==> src/rtl/planta_irrigacao.sv <==
// Behavioural irrigation plant: integrates actuator commands into a reservoir
// level counter and a soil humidity counter, and drives the sensor signals
// derived from them.
// Ports:
//   Clock, Reset            rising-edge clock, synchronous active-low reset
//   Ve, Bs, Bs_Ag, Vs       actuator commands (inlet, sprinkler, agro pump, outlet)
//   Ua_chave/T_chave/Ag_chave  raw operator switches (asynchronous)
//   Falha, Limpa            fault injection, sticky-flag clear
//   H, M, L, Us             registered level / soil sensors
//   Ua, T, Ag               synchronised switches
//   Transbordo, Seco        sticky overflow / dry-pump flags
//   nivel                   current level register
module planta_irrigacao #(
    parameter int unsigned LEVEL_W    = 8,
    parameter int unsigned LEVEL_MAX  = 255,
    parameter int unsigned INIT_LEVEL = 0,
    parameter int unsigned TICK_DIV   = 1,
    parameter int unsigned FILL_RATE  = 4,
    parameter int unsigned DRAIN_RATE = 2,
    parameter int unsigned VS_RATE    = 8,
    parameter int unsigned L_TH       = 32,
    parameter int unsigned M_TH       = 128,
    parameter int unsigned H_TH       = 224,
    parameter int unsigned IRR_RATE   = 3,
    parameter int unsigned DRY_RATE   = 1,
    parameter int unsigned SOIL_OK_TH = 24
) (
    input  logic               Clock,
    input  logic               Reset,
    input  logic               Ve,
    input  logic               Bs,
    input  logic               Bs_Ag,
    input  logic               Vs,
    input  logic               Ua_chave,
    input  logic               T_chave,
    input  logic               Ag_chave,
    input  logic               Falha,
    input  logic               Limpa,
    output logic               H,
    output logic               M,
    output logic               L,
    output logic               Us,
    output logic               Ua,
    output logic               T,
    output logic               Ag,
    output logic               Transbordo,
    output logic               Seco,
    output logic [LEVEL_W-1:0] nivel
);

    localparam int unsigned SW    = LEVEL_W + 2;
    localparam int unsigned HW    = LEVEL_W + 1;
    localparam int unsigned PRE_W = (TICK_DIV > 1) ? $clog2(TICK_DIV) : 1;

    logic [PRE_W-1:0]   pre_q, pre_d;
    logic [LEVEL_W-1:0] level_q, level_d;
    logic [LEVEL_W-1:0] hum_q, hum_d;
    logic               h_q, h_d, m_q, m_d, l_q, l_d, us_q, us_d;
    logic               trans_q, trans_d, seco_q, seco_d;
    logic [2:0]         sw1_q, sw1_d, sw2_q, sw2_d;

    logic               tick;
    logic               pump;
    logic signed [SW-1:0] lvl_sum;
    logic [HW-1:0]      hum_sum;

    // Model tick generation and counter integration
    always_comb begin
        tick    = (pre_q == PRE_W'(TICK_DIV - 1));
        pre_d   = tick ? '0 : pre_q + PRE_W'(1);
        pump    = Bs | Bs_Ag;

        // Net all commands in a signed domain wide enough for both overshoots
        lvl_sum = $signed({2'b00, level_q});
        if (Ve)   lvl_sum = lvl_sum + $signed(SW'(FILL_RATE));
        if (pump) lvl_sum = lvl_sum - $signed(SW'(DRAIN_RATE));
        if (Vs)   lvl_sum = lvl_sum - $signed(SW'(VS_RATE));

        level_d = level_q;
        if (tick) begin
            if (lvl_sum < $signed(SW'(0)))
                level_d = '0;
            else if (lvl_sum > $signed(SW'(LEVEL_MAX)))
                level_d = LEVEL_W'(LEVEL_MAX);
            else
                level_d = lvl_sum[LEVEL_W-1:0];
        end

        hum_sum = {1'b0, hum_q} + HW'(IRR_RATE);
        hum_d   = hum_q;
        if (tick) begin
            if (pump)
                hum_d = hum_sum[LEVEL_W] ? '1 : hum_sum[LEVEL_W-1:0];
            else if (hum_q < LEVEL_W'(DRY_RATE))
                hum_d = '0;
            else
                hum_d = hum_q - LEVEL_W'(DRY_RATE);
        end

        // Set has priority over clear
        trans_d = (tick & Ve & (lvl_sum > $signed(SW'(LEVEL_MAX)))) | (trans_q & ~Limpa);
        seco_d  = (tick & pump & (level_q == '0)) | (seco_q & ~Limpa);

        // Sensors follow the counters one cycle later; Falha forces H=1, L=0
        h_d  = Falha | (level_q >= LEVEL_W'(H_TH));
        m_d  = (level_q >= LEVEL_W'(M_TH));
        l_d  = ~Falha & (level_q >= LEVEL_W'(L_TH));
        us_d = (hum_q >= LEVEL_W'(SOIL_OK_TH));

        sw1_d = {Ag_chave, T_chave, Ua_chave};
        sw2_d = sw1_q;
    end

    // State registers
    always_ff @(posedge Clock) begin
        if (!Reset) begin
            pre_q   <= '0;
            level_q <= LEVEL_W'(INIT_LEVEL);
            hum_q   <= '0;
            h_q     <= 1'b0;
            m_q     <= 1'b0;
            l_q     <= 1'b0;
            us_q    <= 1'b0;
            trans_q <= 1'b0;
            seco_q  <= 1'b0;
            sw1_q   <= '0;
            sw2_q   <= '0;
        end else begin
            pre_q   <= pre_d;
            level_q <= level_d;
            hum_q   <= hum_d;
            h_q     <= h_d;
            m_q     <= m_d;
            l_q     <= l_d;
            us_q    <= us_d;
            trans_q <= trans_d;
            seco_q  <= seco_d;
            sw1_q   <= sw1_d;
            sw2_q   <= sw2_d;
        end
    end

    assign H          = h_q;
    assign M          = m_q;
    assign L          = l_q;
    assign Us         = us_q;
    assign Ua         = sw2_q[0];
    assign T          = sw2_q[1];
    assign Ag         = sw2_q[2];
    assign Transbordo = trans_q;
    assign Seco       = seco_q;
    assign nivel      = level_q;

endmodule

==> config.mk <==
export PLATFORM = asap7
export DESIGN_NAME = planta_irrigacao
export DESIGN_NICKNAME = d
export VERILOG_FILES = /design/src/rtl/planta_irrigacao.sv
export SDC_FILE = /design/constraint.sdc
export NUM_CORES = 1
export LEC_CHECK = 0
export ABC_CLOCK_PERIOD_IN_PS = 980
export BUFFER_PORTS_ARGS = -buffer_cell BUFx4_ASAP7_75t_R
export CORE_MARGIN = 1
export CORE_UTILIZATION = 37
export CORNER = BC
export DETAILED_ROUTE_END_ITERATION = 10
export PLACE_DENSITY_LB_ADDON = 0.1
export SYNTH_ARGS = -nofsm -noshare
export SYNTH_HDL_FRONTEND = slang
export SYNTH_SLANG_ARGS = --single-unit
export TNS_END_PERCENT = 5
==> constraint.sdc <==
# times in ps, capacitances in fF
create_clock -name Clock -period 980 [get_ports Clock]
set_input_delay 147 -clock Clock [delete_from_list [all_inputs] [get_ports Clock]]
set_output_delay 147 -clock Clock [all_outputs]
set_load 10 [all_outputs]
==> asap7_excerpts/config.mk <==
# Excerpt of asap7/config.mk
# A value set with ?= is a default, which the design's own settings replace.
export DONT_USE_CELLS          = *x1p*_ASAP7* *xp*_ASAP7*
export DONT_USE_CELLS          += SDF* ICG*
export IO_PLACER_H             ?= M4
export IO_PLACER_V             ?= M5
export MIN_ROUTING_LAYER       ?= M2
export MIN_CLK_ROUTING_LAYER   ?= M4
export MAX_ROUTING_LAYER       ?= M7
==> asap7_excerpts/tech.lef <==
# Excerpt of asap7/lef/asap7_tech_1x_201209.lef
LAYER M2
  TYPE ROUTING ;
  DIRECTION HORIZONTAL ;
  WIDTH 0.018 ;
  PITCH 0.045 0.036 ;
END M2
LAYER M3
  TYPE ROUTING ;
  DIRECTION VERTICAL ;
  PITCH 0.036 ;
  WIDTH 0.018 ;
END M3
LAYER M4
  TYPE ROUTING ;
  DIRECTION HORIZONTAL ;
  PITCH 0.048 ;
  WIDTH 0.024 ;
END M4
LAYER M5
  TYPE ROUTING ;
  DIRECTION VERTICAL ;
  PITCH 0.048 ;
  WIDTH 0.024 ;
END M5
LAYER M6
  TYPE ROUTING ;
  DIRECTION HORIZONTAL ;
  PITCH 0.064 ;
  WIDTH 0.032 ;
END M6
LAYER M7
  TYPE ROUTING ;
  DIRECTION VERTICAL ;
  PITCH 0.064 ;
  WIDTH 0.032 ;
  TYPE ROUTING ;
  DIRECTION VERTICAL ;
END M7
# Excerpt of asap7/lef/asap7sc7p5t_28_R_1x_220121a.lef
SITE asap7sc7p5t
  CLASS CORE ;
  SIZE 0.054 BY 0.270 ;
END asap7sc7p5t
==> asap7_excerpts/setRC.tcl <==
# Excerpt of asap7/setRC.tcl
# kohm/um and fF/um, for estimates until the routed wires are extracted.
set_layer_rc -layer M2 -resistance 4.62311E-02 -capacitance 1.84542E-01
set_layer_rc -layer M3 -resistance 3.63251E-02 -capacitance 1.53955E-01
set_layer_rc -layer M4 -resistance 2.03083E-02 -capacitance 1.89434E-01
set_layer_rc -layer M5 -resistance 1.93005E-02 -capacitance 1.71593E-01
set_layer_rc -layer M6 -resistance 1.18619E-02 -capacitance 1.76146E-01
set_layer_rc -layer M7 -resistance 1.25311E-02 -capacitance 1.47030E-01
set_wire_rc -signal -resistance 3.23151E-02 -capacitance 1.73323E-01
set_wire_rc -clock -resistance 5.13971E-02 -capacitance 1.44549E-01
==> asap7_excerpts/cells.lib <==
/* Excerpt of the cell library that the flow read, with its values unchanged. Cells: for some kinds
   of gate, the type with the most total area after synthesis of run 1. Some cells of the worst
   setup path after layout of run 1 are included. Some of that path's arcs have their delay table,
   with only the index points near the path's slews and loads. Where several tables fit an arc's
   edges, the slowest sets its delay; tables that set no delay on this path are left out. The other
   tables are samples, cut to their first index points. All files have the units and conditions of
   the first. Everything else is left out. */
/* asap7/lib/NLDM/asap7sc7p5t_AO_RVT_FF_nldm_211120.lib.gz */
library (asap7sc7p5t_AO_RVT_FF_nldm_211120) {
  delay_model : table_lookup;
  capacitive_load_unit (1,ff);
  leakage_power_unit : "1pW";
  time_unit : "1ps";
  voltage_unit : "1V";
  input_threshold_pct_fall : 50;
  input_threshold_pct_rise : 50;
  nom_temperature : 0;
  nom_voltage : 0.77;
  output_threshold_pct_fall : 50;
  output_threshold_pct_rise : 50;
  slew_lower_threshold_pct_fall : 10;
  slew_lower_threshold_pct_rise : 10;
  slew_upper_threshold_pct_fall : 90;
  slew_upper_threshold_pct_rise : 90;
  operating_conditions (PVT_0P77V_0C) {
    process : 1;
    temperature : 0;
    voltage : 0.77;
  }
  lu_table_template (delay_template_7x7_x1) {
    variable_1 : input_net_transition;
    variable_2 : total_output_net_capacitance;
  }
  cell (AO21x1_ASAP7_75t_R) {
    area : 0.08748;
    pin (Y) {
      direction : output;
      function : "(A1 * A2) + (B)";
      max_capacitance : 46.08;
      timing () {
        related_pin : "B";
        timing_sense : positive_unate;
        timing_type : combinational;
        when : "(!A1 * A2)";
        cell_fall (delay_template_7x7_x1) {
          index_1 ("5, 10");
          index_2 ("0.72, 1.44");
          values ( \
            "14.9859, 17.1689", \
            "16.1007, 18.2854" \
          );
        }
      }
    }
    pin (A1) {
      direction : input;
      capacitance : 0.620008;
    }
    pin (A2) {
      direction : input;
      capacitance : 0.634173;
    }
    pin (B) {
      direction : input;
      capacitance : 0.634463;
    }
  }
}
/* asap7/lib/NLDM/asap7sc7p5t_INVBUF_RVT_FF_nldm_220122.lib.gz */
library (asap7sc7p5t_INVBUF_RVT_FF_nldm_211120) {
  lu_table_template (delay_template_7x7_x1) {
    variable_1 : input_net_transition;
    variable_2 : total_output_net_capacitance;
  }
  cell (BUFx4_ASAP7_75t_R) {
    area : 0.10206;
    pin (Y) {
      direction : output;
      function : "A";
      max_capacitance : 184.32;
      timing () {
        related_pin : "A";
        timing_sense : positive_unate;
        timing_type : combinational;
        cell_rise (delay_template_7x7_x1) {
          index_1 ("5, 10, 20");
          index_2 ("2.88, 5.76, 11.52");
          values ( \
            "17.9418, 20.6091, 25.1072", \
            "19.4929, 22.2241, 26.7628", \
            "22.6094, 25.2545, 29.7397" \
          );
        }
      }
    }
    pin (A) {
      direction : input;
      capacitance : 0.581966;
    }
  }
  cell (INVx1_ASAP7_75t_R) {
    area : 0.04374;
    pin (Y) {
      direction : output;
      function : "!A";
      max_capacitance : 46.08;
      timing () {
        related_pin : "A";
        timing_sense : negative_unate;
        timing_type : combinational;
        cell_fall (delay_template_7x7_x1) {
          index_1 ("80, 160, 320");
          index_2 ("0.72, 1.44, 2.88, 5.76");
          values ( \
            "11.6061, 16.525, 24.021, 35.6269", \
            "14.0438, 20.6049, 30.6629, 45.8437", \
            "15.9662, 24.7547, 38.2493, 58.9832" \
          );
        }
      }
    }
    pin (A) {
      direction : input;
      capacitance : 0.683716;
    }
  }
}
/* asap7/lib/NLDM/asap7sc7p5t_OA_RVT_FF_nldm_211120.lib.gz */
library (asap7sc7p5t_OA_RVT_FF_nldm_211120) {
  cell (OA211x2_ASAP7_75t_R) {
    area : 0.11664;
    leakage_power () {
      value : 109.87;
    }
    pin (Y) {
      direction : output;
      function : "(A1 * B * C) + (A2 * B * C)";
      max_capacitance : 92.16;
    }
    pin (A1) {
      direction : input;
      capacitance : 0.541166;
    }
    pin (A2) {
      direction : input;
      capacitance : 0.570419;
    }
    pin (B) {
      direction : input;
      capacitance : 0.437017;
    }
    pin (C) {
      direction : input;
      capacitance : 0.447261;
    }
  }
}
/* asap7/lib/NLDM/asap7sc7p5t_SIMPLE_RVT_FF_nldm_211120.lib.gz */
library (asap7sc7p5t_SIMPLE_RVT_FF_nldm_250407) {
  lu_table_template (delay_template_7x7) {
    variable_1 : input_net_transition;
    variable_2 : total_output_net_capacitance;
  }
  cell (AND3x1_ASAP7_75t_R) {
    area : 0.08748;
    pin (Y) {
      direction : output;
      function : "(A * B * C)";
      max_capacitance : 46.08;
      timing () {
        related_pin : "A";
        timing_sense : positive_unate;
        timing_type : combinational;
        cell_fall (delay_template_7x7) {
          index_1 ("20, 40");
          index_2 ("0.72, 1.44");
          values ( \
            "14.2767, 16.2625", \
            "17.5378, 19.602" \
          );
        }
      }
    }
    pin (A) {
      direction : input;
      capacitance : 0.653322;
    }
    pin (B) {
      direction : input;
      capacitance : 0.612447;
    }
    pin (C) {
      direction : input;
      capacitance : 0.645417;
    }
  }
  cell (FAx1_ASAP7_75t_R) {
    area : 0.20412;
    pin (CON) {
      direction : output;
      function : "(!A * !B) + (!A * !CI) + (!B * !CI)";
      max_capacitance : 46.08;
    }
    pin (SN) {
      direction : output;
      function : "(A * B * !CI) + (A * !B * CI) + (!A * B * CI) + (!A * !B * !CI)";
      max_capacitance : 46.08;
      timing () {
        related_pin : "CI";
        timing_sense : positive_unate;
        timing_type : combinational;
        when : "(A * !B)";
        cell_rise (delay_template_7x7) {
          index_1 ("10, 20");
          index_2 ("5.76, 11.52, 23.04");
          values ( \
            "87.8148, 157.111, 295.631", \
            "90.845, 160.242, 298.621" \
          );
        }
      }
    }
    pin (A) {
      direction : input;
      capacitance : 2.04328;
    }
    pin (B) {
      direction : input;
      capacitance : 2.24198;
    }
    pin (CI) {
      direction : input;
      capacitance : 1.65129;
    }
  }
  cell (NAND2x1_ASAP7_75t_R) {
    area : 0.08748;
    cell_leakage_power : 73.0228;
    leakage_power () {
      value : 73.0228;
    }
    pin (Y) {
      direction : output;
      function : "(!A) + (!B)";
      max_capacitance : 46.08;
    }
    pin (A) {
      direction : input;
      capacitance : 1.07898;
    }
    pin (B) {
      direction : input;
      capacitance : 1.08055;
    }
  }
  cell (OR3x2_ASAP7_75t_R) {
    area : 0.10206;
    pin (Y) {
      direction : output;
      function : "(A) + (B) + (C)";
      max_capacitance : 92.16;
      timing () {
        related_pin : "B";
        timing_sense : positive_unate;
        timing_type : combinational;
        cell_fall (delay_template_7x7) {
          index_1 ("10, 20, 40");
          index_2 ("5.76, 11.52");
          values ( \
            "32.607, 40.5387", \
            "34.8466, 42.7785", \
            "39.1263, 47.0778" \
          );
        }
      }
    }
    pin (A) {
      direction : input;
      capacitance : 0.654571;
    }
    pin (B) {
      direction : input;
      capacitance : 0.613134;
    }
    pin (C) {
      direction : input;
      capacitance : 0.643408;
    }
  }
  cell (XNOR2x1_ASAP7_75t_R) {
    area : 0.17496;
    pin (Y) {
      direction : output;
      function : "(A * B) + (!A * !B)";
      max_capacitance : 46.08;
      timing () {
        related_pin : "B";
        timing_sense : positive_unate;
        timing_type : combinational;
        when : "A";
        cell_fall (delay_template_7x7) {
          index_1 ("10, 20, 40");
          index_2 ("2.88, 5.76");
          values ( \
            "19.374, 25.3237", \
            "22.3421, 28.3124", \
            "26.6843, 32.6886" \
          );
        }
      }
    }
    pin (A) {
      direction : input;
      capacitance : 1.68122;
    }
    pin (B) {
      direction : input;
      capacitance : 1.69924;
    }
  }
  cell (XNOR2x2_ASAP7_75t_R) {
    area : 0.16038;
    cell_leakage_power : 154.365;
    leakage_power () {
      value : 154.365;
    }
    pin (Y) {
      direction : output;
      function : "(A * B) + (!A * !B)";
      max_capacitance : 92.16;
    }
    pin (A) {
      direction : input;
      capacitance : 1.08224;
    }
    pin (B) {
      direction : input;
      capacitance : 1.01434;
    }
  }
}
/* asap7/lib/NLDM/asap7sc7p5t_SEQ_RVT_FF_nldm_220123.lib */
library (asap7sc7p5t_SEQ_RVT_FF_nldm_220123) {
  power_lut_template (passive_power_template_7x1) {
    variable_1 : input_transition_time;
  }
  cell (DFFHQNx1_ASAP7_75t_R) {
    area : 0.2916;
    leakage_power () {
      value : 150.698;
    }
    pin (QN) {
      direction : output;
      function : "IQN";
      max_capacitance : 46.08;
    }
    pin (CLK) {
      direction : input;
      capacitance : 0.52201;
      internal_power () {
        when : "(!D * !QN)";
        fall_power (passive_power_template_7x1) {
          index_1 ("5, 10");
          values ( \
            "0.729938, 0.724046" \
          );
        }
      }
    }
    pin (D) {
      direction : input;
      capacitance : 0.62135;
    }
    ff (IQN,IQNN) {
      clocked_on : "CLK";
      next_state : "!D";
    }
  }
}
# ---- Use of the excerpt's cells after synthesis of run 1
# lib_cell n area_um2
set synth_cell_usage {}
lappend synth_cell_usage {DFFHQNx1 29 8.456}
lappend synth_cell_usage {OA211x2 14 1.633}
lappend synth_cell_usage {XNOR2x2 10 1.604}
lappend synth_cell_usage {NAND2x1 15 1.312}
lappend synth_cell_usage {INVx1 29 1.268}
lappend synth_cell_usage {AO21x1 11 0.962}
lappend synth_cell_usage {AND3x1 8 0.700}
lappend synth_cell_usage {FAx1 1 0.204}
lappend synth_cell_usage {OR3x2 2 0.204}
lappend synth_cell_usage {XNOR2x1 1 0.175}
lappend synth_cell_usage {{other types (21)} 102 10.148}
lappend synth_cell_usage {total 222 26.667}

# ---- Slew, load and delay along the final worst setup path of run 1
# Loads are pin plus wire capacitance. Wire resistance can move a delay away from a plain table lookup.
dict set report layout_launch {
  path_type {input to register}
  port_arrival_ps 147.0
}
# lib_cell pins edges input_wire_delay_ps in_slew_ps load_cap_fF arc_delay_ps
set layout_path_arcs {}
lappend layout_path_arcs {BUFx4 A->Y rise->rise 0.0 0.1 7.06 19.7}
lappend layout_path_arcs {INVx2 A->Y rise->fall 0.8 16.6 6.41 13.6}
lappend layout_path_arcs {OR3x2 B->Y fall->fall 0.6 19.7 6.44 35.4}
lappend layout_path_arcs {XNOR2x1 B->Y fall->fall 0.7 24.1 3.59 24.6}
lappend layout_path_arcs {XOR2x2 B->Y fall->rise 0.2 25.4 0.74 28.3}
lappend layout_path_arcs {AND4x1 C->Y rise->rise 0.1 7.3 1.78 25.5}
lappend layout_path_arcs {FAx1 CI->SN rise->rise 0.1 17.0 8.77 123.9}
lappend layout_path_arcs {INVx1 A->Y rise->fall 0.8 180.2 1.83 24.0}
lappend layout_path_arcs {AND3x1 A->Y fall->fall 0.1 37.2 0.51 16.5}
lappend layout_path_arcs {OA211x2 C->Y fall->fall 0.0 5.9 0.73 26.0}
lappend layout_path_arcs {AO21x1 B->Y fall->fall 0.1 9.3 1.30 17.7}
lappend layout_path_arcs {OAI22x1 B2->Y fall->rise 0.1 10.4 0.68 10.6}
dict set report layout_path_end {
  t_arrival_ps 516.5
  t_required_ps 1004.8
  setup_slack_ps 488.4
}

==> impl_results.rst, run 1 <==
.. list-table::
   :header-rows: 1

   * - Metric
     - Value
   * - Result of the run
     - finished, final reports clean
   * - Number of vias per cell after detailed routing
     - 6.26
   * - Core ar.
     - 70.5 µm²
   * - All-Layer GR Usage
     - 5.81%
   * - Worst clock skew on the final layout
     - 3.41 ps
   * - Clk slew on worst S/H paths
     - 23 ps
   * - Endpoint of the lowest-slack register-to-register path
     - nivel[5]$_SDFFE_PN0N_
   * - Switching power of the nets
     - 98.9 µW
   * - Classification of the worst setup path
     - in2reg
   * - Routed len/inst
     - 1.64 µm
   * - Most frequent cells after synthesis
     - DFFHQNx1_ASAP7_75t_R (29), INVx1_ASAP7_75t_R (29), NAND2x1_ASAP7_75t_R (15), NOR2x1_ASAP7_75t_R (15)
   * - Post-CTS Hold Fix Bufs
     - 0
   * - PostCTS Resize Cnt
     - 0
   * - Element type at the critical path end
     - flop
   * - Routed length on M3
     - 254 µm
   * - Maximum number of pins on one net before global-route repair
     - 24
   * - CP Launch Type
     - primary input
   * - Number of clock sinks seen by CTS
     - 29
   * - Maximum Capacitance Violations
     - 0
   * - Number of instances in the synthesized netlist
     - 222
   * - Horizontal extent of the die
     - 10.5 µm
   * - Fraction of power spent switching nets
     - 41.5%
   * - Worst flop-to-flop path startpoint
     - nivel[2]$_SDFFE_PN0N_
   * - Number of hold violations in the final report
     - 0
   * - Ranking of synthesized cells by area
     - DFFHQNx1_ASAP7_75t_R (32%), OA211x2_ASAP7_75t_R (6.1%), XNOR2x2_ASAP7_75t_R (6.0%), NAND2x1_ASAP7_75t_R (4.9%), NOR2x1_ASAP7_75t_R (4.9%)
   * - Worst hold endpoint
     - sw2_q[0]$_SDFF_PN0_
   * - Unrepaired setup endpoints after global routing
     - no
   * - Internal power component
     - 140 µW
   * - Root buffer cell
     - BUFx2_ASAP7_75t_R
   * - Global-route wire length before repair
     - 819 µm
   * - Number of detailed-route iterations in the first pass
     - 3
   * - Detailed-route via count
     - 1904
   * - Mapped Nets
     - 234
   * - Number of max-slew violations in the final report
     - 0
   * - Leakage power summed over all cells
     - 19.3 nW
   * - Final antenna-violating net count
     - 0
   * - Transition time of the tightest slew-check pin
     - 180 ps
   * - ANT cells
     - 0
   * - CTS H-tree depth
     - 2
   * - Required time reported for the critical path endpoint
     - 1005 ps
   * - Number of buffers created by CTS
     - 5
   * - Min Tclk post-route
     - 492 ps
   * - Data arrival time of the worst path
     - 516 ps
   * - Sum Neg Setup Slack
     - 0 ps
   * - Port bufs
     - 27
   * - Fraction of registers with async set/reset
     - 0%
   * - DRC viols
     - 0
   * - WL M4
     - 29 µm
   * - Most used flip-flop cell after synthesis
     - DFFHQNx1_ASAP7_75t_R
   * - Chip height
     - 10.5 µm
   * - Fin crit share
     - 50.2%
   * - Total die area
     - 110 µm²
   * - Layout cell share with drive strength beyond 1
     - 36.8%
   * - Layout overhead on the synthesized area
     - 15.8%
   * - Yosys top cell area share
     - 31.7%
   * - Portion of total power attributed to combinational logic
     - 55.5%
   * - Clk Latency, worst-skew pair
     - 38 ps
   * - Number of instances on the worst hold path
     - 1
   * - Row count
     - 31
   * - HP Class
     - reg2reg
   * - Sequential element share of the synthesized area
     - 31.7%
   * - Total wire length after detailed routing
     - 500 µm
   * - Maximum buffer depth of the clock tree
     - 2
   * - Area leader, netlist
     - DFFHQNx1_ASAP7_75t_R
   * - Final-report setup violation count
     - 0
   * - Summed instance area of the synthesized netlist
     - 26.7 µm²
   * - Ratio of total power to cell area
     - 7720 nW/µm²
   * - Power share of the clock group
     - 14.5%
   * - Sequential power share
     - 30.0%
   * - Net count of the finished layout
     - 253
   * - Post-CTS repair timing setup buffer count
     - 0
   * - R2r worst-path depth
     - 11
   * - Top-level I/O count
     - 28
   * - Peak supply drop
     - 1.02 mV
   * - Avg Synthesized Cell Area
     - 0.120 µm²
   * - Worst setup slack before clock tree synthesis
     - 449 ps
   * - Hold Path Origin
     - sw1_q[0]$_SDFF_PN0_
   * - Detailed router's first-iteration violation count
     - 44
   * - Number of global-route vias before repair
     - 1821
   * - Slew margin rel.
     - 43.7%
   * - Flip-flop and latch count after synthesis
     - 29
   * - Weighted congestion reported at the end of routability-driven placement
     - 0.520
   * - Cell variety after synth
     - 31
   * - Maximum clock frequency
     - 2030 MHz
   * - Overall overflow remaining after global route
     - 0
   * - Least setup slack across all paths after layout
     - 488 ps
   * - Starting density of the core
     - 37.8%
   * - TritonCTS clock tree
     - done
   * - Top fanout value on the critical path
     - 10
   * - Placed wire-length estimate after detailed placement
     - 375 µm
   * - Warnings, synthesis
     - 1
   * - Wl on M2
     - 190 µm
   * - Register-to-register setup slack
     - 528 ps
## critical path, stage by stage
cell and delay [ps]:
BUFx4_ASAP7_75t_R 20, INVx2_ASAP7_75t_R 14, OR3x2_ASAP7_75t_R 35, XNOR2x1_ASAP7_75t_R 25, XOR2x2_ASAP7_75t_R 28, AND4x1_ASAP7_75t_R 26, FAx1_ASAP7_75t_R 124, INVx1_ASAP7_75t_R 24
AND3x1_ASAP7_75t_R 16, OA211x2_ASAP7_75t_R 26, AO21x1_ASAP7_75t_R 18, OAI22x1_ASAP7_75t_R 11
## sequential cells by signal, indices dropped and copies added (netlist names)
signal / cells
hum_q: 8
nivel: 8
sw1_q: 3
sw2_q: 3
H: 1
L: 1
M: 1
Seco: 1
Transbordo: 1
Us: 1
pre_q: 1
## layout by cell type (no fill, tap or decap), drive strengths merged, types with 3 or more instances in the layout
cell type and instances:
AND4 5, AND5 4, OAI21 6, AO21 12, AND3 8, OR2 3, OAI22 3, OR3 14
NAND2 15, XNOR2 11, DFFHQN 29, OA21 10, NOR2 15, INV 31, AOI21 4, OR4 3
BUF 34, AND2 9, XOR2 3, AO32 3, OA211 14
## final cells by class
| class | instances | area, µm² |
|---|---|---|
| inverter | 30 | 1.33 |
| timing repair buffer | 27 | 2.76 |
| clock buffer | 7 | 0.714 |
| tap | 62 | 1.81 |
| fill | 381 | 39.6 |
| multi-input combinational | 147 | 15.7 |
| clock inverter | 1 | 0.102 |
| tie | 1 | 0.0437 |
| sequential | 29 | 8.46 |
## power by group through the flow
stage | combinational (mW) | clock, mW | sequential (mW)
after floorplan | 0.122 | 0 | 0.0658
after global routing | 0.138 | 0.0364 | 0.0726
after global placement | 0.133 | 0 | 0.0739
final | 0.132 | 0.0346 | 0.0716
after CTS | 0.133 | 0.0350 | 0.0718
after detailed placement | 0.133 | 0 | 0.0736
## how the worst max path moves through the flow
stage / from / endpoint
2_1_floorplan: Ve / nivel[5]$_SDFFE_PN0N_
3_3_place_gp: Ve / nivel[5]$_SDFFE_PN0N_
3_5_place_dp: Ve / nivel[5]$_SDFFE_PN0N_
4_1_cts: Ve / nivel[5]$_SDFFE_PN0N_
5_1_grt: Ve / nivel[5]$_SDFFE_PN0N_
6_report: Ve / nivel[5]$_SDFFE_PN0N_
## cell families (layout without fill, tap and decap cells)
family,Yosys count,in the layout,share of synthesized area [%]
other cells,1,1,0.164
flops,29,29,31.7
simple gates,78,78,27.2
xor+xnor,14,14,8.47
buf+inv,45,65,9.35
compound gates,54,54,22.4
fa+ha+maj,1,1,0.765
## through the flow
stage | cells | hold WS (ps) | instance area (µm²) | util (%) | power, mW
global placement | 296 | 32.9 | 30.1 | 42.6 | 0.207
floorplan | 222 | 32.8 | 26.7 | - | 0.188
finish | 304 | 32.9 | 30.9 | 43.8 | 0.239
CTS | 304 | 32.8 | 30.9 | 43.8 | 0.240
detailed placement | 296 | 33.1 | 30.1 | 42.6 | 0.206
global route | 304 | 34.9 | 30.9 | 43.8 | 0.247
## metal layers
layer | track usage, % | share of wire, % | up-vias
M2 | 11.9 | 38 | 1014
M4 | 1.84 | 5.8 | 25
M6 | 0 | 0 | 0
M1 | - | - | 786
M7 | 0 | 0 | -
M3 | 11.9 | 51 | 79
M5 | 2.72 | 5.0 | 0
Power figures use the tool's default switching activity.
==> run 2: changes to the inputs <==
--- a/config.mk
+++ b/config.mk
@@ -5,7 +5,7 @@
 export SDC_FILE = /design/constraint.sdc
 export NUM_CORES = 1
 export LEC_CHECK = 0
-export ABC_CLOCK_PERIOD_IN_PS = 980
+export ABC_CLOCK_PERIOD_IN_PS = 395
 export BUFFER_PORTS_ARGS = -buffer_cell BUFx4_ASAP7_75t_R
 export CORE_MARGIN = 1
 export CORE_UTILIZATION = 37
==> constraint.sdc (replaced) <==
# times in ps, capacitances in fF
create_clock -name Clock -period 395 [get_ports Clock]
set_input_delay 59.25 -clock Clock [delete_from_list [all_inputs] [get_ports Clock]]
set_output_delay 59.25 -clock Clock [all_outputs]
set_load 10 [all_outputs]
==> impl_results.rst, run 2 (synthesis gave the netlist of run 1 again) <==
.. list-table::
   :header-rows: 1

   * - Metric
     - Value
   * - Result of the run
     - finished, final reports clean
   * - Worst clock skew on the final layout
     - 2.93 ps
   * - Worst flop-to-flop path startpoint
     - nivel[3]$_SDFFE_PN0N_
   * - Post-CTS repair timing setup buffer count
     - 0
   * - Fraction of power spent switching nets
     - 38.7%
   * - Maximum clock frequency
     - 2790 MHz
   * - Maximum buffer depth of the clock tree
     - 2
   * - CTS H-tree depth
     - 2
   * - Number of max-slew violations in the final report
     - 0
   * - Dominant cell type by count on the critical path
     - OR3x2_ASAP7_75t_R
   * - Detailed router's first-iteration violation count
     - 38
   * - Worst hold endpoint
     - L$_SDFF_PN0_
   * - Footprint of the multi-input gates
     - 15.7 µm²
   * - Power share of the clock group
     - 19.9%
   * - Transition time of the tightest slew-check pin
     - 103 ps
   * - Critical-path top delay cell
     - FAx1_ASAP7_75t_R
   * - Delay-heaviest family, CP
     - simple AND/OR/NAND/NOR gates
   * - TritonCTS clock tree
     - done
   * - Sum Neg Setup Slack
     - 0 ps
   * - Peak supply drop
     - 3.23 mV
   * - Final-report setup violation count
     - 0
   * - Number of buffer and inverter instances along the worst setup path
     - 1
   * - Routed length on M3
     - 262 µm
   * - Starting density of the core
     - 37.8%
   * - Net count of the finished layout
     - 257
   * - ANT cells
     - 0
   * - Global-route wire length before repair
     - 856 µm
   * - Maximum Capacitance Violations
     - 0
   * - Overall overflow remaining after global route
     - 0
   * - Number of hold violations in the final report
     - 0
   * - Total die area
     - 110 µm²
   * - Layout cell share with drive strength beyond 1
     - 37.8%
   * - Switching power of the nets
     - 249 µW
   * - Number of buffers created by CTS
     - 5
   * - Worst setup startpoint
     - nivel[3]$_SDFFE_PN0N_
   * - Min Tclk post-route
     - 359 ps
   * - Fin crit share
     - 90.9%
   * - Storage cell area
     - 8.46 µm²
   * - Hold Path Origin
     - Falha
   * - Placed wire-length estimate after detailed placement
     - 386 µm
   * - Post-CTS Hold Fix Bufs
     - 0
   * - Layout overhead on the synthesized area
     - 18.8%
   * - Clk Latency, worst-skew pair
     - 37 ps
   * - Series of cell instances along the critical path
     - OR3x2, OR3x2, XNOR2x1, XOR2x2, AND4x1, FAx1, INVx1, AND3x1, OA211x2, AO21x1, OAI22x1
   * - Top-level I/O count
     - 28
   * - Number of instances on the worst hold path
     - 2
   * - Internal power component
     - 394 µW
   * - DRC viols
     - 0
   * - All-Layer GR Usage
     - 6.02%
   * - Root buffer cell
     - BUFx2_ASAP7_75t_R
   * - Leakage power summed over all cells
     - 20.3 nW
   * - Number of clock sinks seen by CTS
     - 29
   * - Required time reported for the critical path endpoint
     - 421 ps
   * - Row count
     - 31
   * - Highest-count cells in the layout ignoring fill and taps
     - DFFHQNx1_ASAP7_75t_R (29), INVx1_ASAP7_75t_R (29), BUFx4_ASAP7_75t_R (27)
   * - Unrepaired setup endpoints after global routing
     - no
   * - Post-layout util
     - 44.9%
   * - Total wire length after detailed routing
     - 513 µm
   * - Ratio of total power to cell area
     - 20300 nW/µm²
   * - Endpoint of the lowest-slack register-to-register path
     - nivel[5]$_SDFFE_PN0N_
   * - Core ar.
     - 70.5 µm²
   * - HP Class
     - in2reg
   * - Routed len/inst
     - 1.67 µm
   * - Weighted congestion reported at the end of routability-driven placement
     - 0.530
   * - Top fanout value on the critical path
     - 7
   * - Horizontal extent of the die
     - 10.5 µm
   * - Classification of the worst setup path
     - reg2reg
   * - Slew margin rel.
     - 67.8%
   * - Register-to-register setup slack
     - 36 ps
   * - Wl on M2
     - 203 µm
   * - Chip height
     - 10.5 µm
   * - R2r worst-path depth
     - 11
   * - Detailed-route via count
     - 1952
   * - Clk slew on worst S/H paths
     - 23 ps
   * - Maximum number of pins on one net before global-route repair
     - 24
   * - PostCTS Resize Cnt
     - 0
   * - Element type at the critical path end
     - flop
   * - Port bufs
     - 27
   * - WL M4
     - 23 µm
   * - Fill cell total of the finished layout
     - 363
   * - Final antenna-violating net count
     - 0
   * - Number of vias per cell after detailed routing
     - 6.34
   * - Portion of total power attributed to combinational logic
     - 54.1%
   * - CP Launch Type
     - flop
   * - Number of detailed-route iterations in the first pass
     - 2
   * - Sequential power share
     - 26.0%
   * - Number of global-route vias before repair
     - 1851
   * - Data arrival time of the worst path
     - 385 ps
   * - Delay contributed by the slowest stage of the critical path
     - 57 ps
-- run 2: changes by cell type in the layout (fill, tap and decap cells not counted) --
cell / delta
BUFx4f_ASAP7_75t_R: -1
INVx5_ASAP7_75t_R: -1
BUFx3_ASAP7_75t_R: +4
BUFx24_ASAP7_75t_R: +1
BUFx12_ASAP7_75t_R: +1
-- run 2: layer usage --
layer / vias up / GRT usage (%) / share of wire, %
M1: 794 / - / -
M3: 64 / 12.3 / 51
M5: 0 / 2.52 / 4.5
M7: - / 0 / 0
M4: 24 / 1.80 / 4.5
M2: 1070 / 12.6 / 40
M6: 0 / 0 / 0
-- run 2: through the flow --
step | instance area (µm²) | instances | power, mW | hold slack (ps) | setup slack (ps)
global placement | 30.4 | 300 | 0.521 | 32.9 | 38.4
finish | 31.7 | 308 | 0.643 | 30.8 | 36.0
detailed placement | 30.4 | 300 | 0.520 | 33.1 | 34.5
floorplan | 26.7 | 222 | 0.466 | 32.8 | 30.5
CTS | 31.7 | 308 | 0.645 | 30.5 | 38.8
global route | 31.7 | 308 | 0.664 | 29.2 | 22.5
-- run 2: area by class of cell --
class	instances	share of cell area, %
Clock buffer	8	4.00
Inverter	30	4.19
Multi-Input combinational cell	147	49.5
Sequential cell	29	26.7
Tap cell	62	5.71
Tie cell	1	0.138
Timing Repair Buffer	31	9.80
-- run 2: power groups by stage --
| stage | Combinational [mW] | Clock (mW) | Sequential [mW] |
|---|---|---|---|
| floorplan | 0.303 | 0 | 0.163 |
| global placement | 0.348 | 0 | 0.173 |
| detailed placement | 0.348 | 0 | 0.171 |
| CTS | 0.349 | 0.129 | 0.167 |
| global route | 0.363 | 0.133 | 0.169 |
| finish | 0.348 | 0.128 | 0.167 |
-- run 2: worst max path at each step --
stage                                        to  cells past startpoint
after floorplan           nivel[5]$_SDFFE_PN0N_                     13
after global placement    nivel[5]$_SDFFE_PN0N_                     12
after detailed placement  nivel[5]$_SDFFE_PN0N_                     12
after CTS                 nivel[5]$_SDFFE_PN0N_                     11
after global routing      nivel[5]$_SDFFE_PN0N_                     11
final                     nivel[5]$_SDFFE_PN0N_                     11
==> run 3: changes to the inputs <==
--- a/config.mk
+++ b/config.mk
@@ -5,12 +5,13 @@
 export SDC_FILE = /design/constraint.sdc
 export NUM_CORES = 1
 export LEC_CHECK = 0
-export ABC_CLOCK_PERIOD_IN_PS = 395
+export ABC_CLOCK_PERIOD_IN_PS = 310
 export BUFFER_PORTS_ARGS = -buffer_cell BUFx4_ASAP7_75t_R
 export CORE_MARGIN = 1
 export CORE_UTILIZATION = 37
 export CORNER = BC
 export DETAILED_ROUTE_END_ITERATION = 10
+export MAX_ROUTING_LAYER = M5
 export PLACE_DENSITY_LB_ADDON = 0.1
 export SYNTH_ARGS = -nofsm -noshare
 export SYNTH_HDL_FRONTEND = slang
==> constraint.sdc (replaced) <==
# times in ps, capacitances in fF
create_clock -name Clock -period 310 [get_ports Clock]
set_input_delay 46.5 -clock Clock [delete_from_list [all_inputs] [get_ports Clock]]
set_output_delay 46.5 -clock Clock [all_outputs]
set_load 10 [all_outputs]
==> impl_results.rst, run 3 (synthesis gave the netlist of run 1 again) <==
.. list-table::
   :header-rows: 1

   * - Metric
     - Value
   * - CP Launch Type
     - flop
   * - Fin cells
     - 320
   * - Net count of the finished layout
     - 269
   * - Register-to-register setup slack
     - 6 ps
   * - All-Layer GR Usage
     - 7.81%
   * - Total die area
     - 110 µm²
   * - ANT cells
     - 0
   * - Row count
     - 31
   * - Total wire length after detailed routing
     - 519 µm
   * - Hold slack final
     - 17.5 ps
   * - Unrepaired setup endpoints after global routing
     - yes
   * - Weighted congestion reported at the end of routability-driven placement
     - 0.536
   * - Port bufs
     - 27
   * - Maximum Capacitance Violations
     - 0
   * - Transition time of the tightest slew-check pin
     - 77.7 ps
   * - Starting density of the core
     - 37.8%
   * - Number of detailed-route iterations in the first pass
     - 4
   * - Maximum buffer depth of the clock tree
     - 2
   * - Post-layout util
     - 45.9%
   * - Leakage power summed over all cells
     - 21.0 nW
   * - Clk slew on worst S/H paths
     - 24 ps
   * - Final antenna-violating net count
     - 0
   * - Total placed cells including tap cells
     - 311
   * - Root buffer cell
     - BUFx2_ASAP7_75t_R
   * - Maximum clock frequency
     - 3280 MHz
   * - Worst clock skew on the final layout
     - 2.74 ps
   * - Slew margin rel.
     - 75.7%
   * - Layout cell share with drive strength beyond 1
     - 41.9%
   * - Final-report setup violation count
     - 0
   * - Number of hold violations in the final report
     - 0
   * - CTS H-tree depth
     - 2
   * - HP Class
     - in2reg
   * - WL M4
     - 21 µm
   * - Routed len/inst
     - 1.62 µm
   * - Number of max-slew violations in the final report
     - 0
   * - Placement-stage cell area
     - 31.4 µm²
   * - Global-route wire length before repair
     - 838 µm
   * - TritonCTS clock tree
     - done
   * - Clk Latency, worst-skew pair
     - 38 ps
   * - Final Instance Area
     - 32.3 µm²
   * - Layout overhead on the synthesized area
     - 21.3%
   * - Peak supply drop
     - 3.17 mV
   * - Placed wire-length estimate after detailed placement
     - 388 µm
   * - Min Tclk post-route
     - 304 ps
   * - Result of the run
     - finished, final reports clean
   * - Post-CTS Hold Fix Bufs
     - 0
   * - Data arrival time of the worst path
     - 331 ps
   * - Highest-count cells in the layout ignoring fill and taps
     - DFFHQNx1_ASAP7_75t_R (28), INVx1_ASAP7_75t_R (27), BUFx4_ASAP7_75t_R (27)
   * - Routed length on M3
     - 272 µm
   * - Top fanout value on the critical path
     - 3
   * - DRC viols
     - 0
   * - Horizontal extent of the die
     - 10.5 µm
   * - Required time reported for the critical path endpoint
     - 337 ps
   * - Worst setup slack before clock tree synthesis
     - 1.86 ps
   * - Core ar.
     - 70.5 µm²
   * - Number of vias per cell after detailed routing
     - 6.14
   * - Number of global-route vias before repair
     - 1816
   * - Detailed router's first-iteration violation count
     - 31
   * - Top-level I/O count
     - 28
   * - Detailed-route via count
     - 1964
   * - PostCTS Resize Cnt
     - 0
   * - Number of clock sinks seen by CTS
     - 29
   * - Fin crit share
     - 98.2%
   * - Classification of the worst setup path
     - reg2reg
   * - Wl on M2
     - 204 µm
   * - Element type at the critical path end
     - flop
   * - Number of buffers created by CTS
     - 5
   * - Fill cell total of the finished layout
     - 404
   * - Most common library cell in the layout ignoring fill and taps
     - DFFHQNx1_ASAP7_75t_R
   * - Chip height
     - 10.5 µm
   * - Ratio of total power to cell area
     - 24800 nW/µm²
   * - Maximum number of pins on one net before global-route repair
     - 24
   * - Overall overflow remaining after global route
     - 0
   * - Least setup slack across all paths after layout
     - 5.54 ps
run 3: area by class of cell:
class	count	area, µm²	share of cell area [%]
Timing Repair Buffer	43	4.16	12.8
Inverter	30	1.37	4.24
Clock buffer	7	0.714	2.21
Tie cell	1	0.0437	0.135
Clock inverter	1	0.102	0.316
Tap cell	62	1.81	5.59
Sequential cell	29	8.47	26.2
Multi-Input combinational cell	147	15.7	48.5
run 3: critical path, stage by stage, from the launching register on:
cell and delay [ps]:
DFFHQNx2_ASAP7_75t_R 45, OR3x2_ASAP7_75t_R 26, OR3x2_ASAP7_75t_R 30, XNOR2x1_ASAP7_75t_R 19, XOR2x2_ASAP7_75t_R 26, AND4x1_ASAP7_75t_R 27
FAx1_ASAP7_75t_R 34, BUFx3_ASAP7_75t_R 18, INVx2_ASAP7_75t_R 6, AND3x1_ASAP7_75t_R 10, OA211x2_ASAP7_75t_R 24, AO21x1_ASAP7_75t_R 17
OAI22x1_ASAP7_75t_R 10
run 3: stage by stage:
| step | total power [mW] | TNS [ps] |
|---|---|---|
| after global placement | 0.692 | 0 |
| after CTS | 0.798 | 0 |
| after detailed placement | 0.692 | 0 |
| after floorplan | 0.598 | -38.2 |
| final | 0.801 | 0 |
| after global routing | 0.826 | -4.68 |
run 3: worst paths after layout:
kind | from | end | depth (start not counted)
setup / recovery | nivel[3]$_SDFFE_PN0N_ | nivel[5]$_SDFFE_PN0N_ | 12
hold / removal | Falha | L$_SDFF_PN0_ | 2
setup reg to reg | nivel[3]$_SDFFE_PN0N_ | nivel[5]$_SDFFE_PN0N_ | 12
hold reg to reg | sw1_q[2]$_SDFF_PN0_ | sw2_q[2]$_SDFF_PN0_ | 1
run 3: what timing repair did:
action                     CTS  global route
hold endpoints to repair     0             0
setup buffers                0             1
setup endpoints to repair    0             2
run 3: routing by layer:
| layer | vias up | part of all wire (%) | track usage, % |
|---|---|---|---|
| M1 | 817 | - | - |
| M2 | 1044 | 39 | 12.1 |
| M3 | 79 | 52 | 13.0 |
| M4 | 24 | 4.0 | 1.40 |
| M5 | 0 | 4.2 | 2.49 |
| M6 | 0 | 0 | - |
| M7 | - | 0 | - |
run 3: where the power goes:
group,switching (mW),internal [mW],total [mW],leakage [nW]
clock network,0.0563,0.0539,0.110,0.614
registers,0.0252,0.184,0.209,4.72
logic,0.244,0.238,0.482,15.7
total,0.326,0.475,0.801,21.0
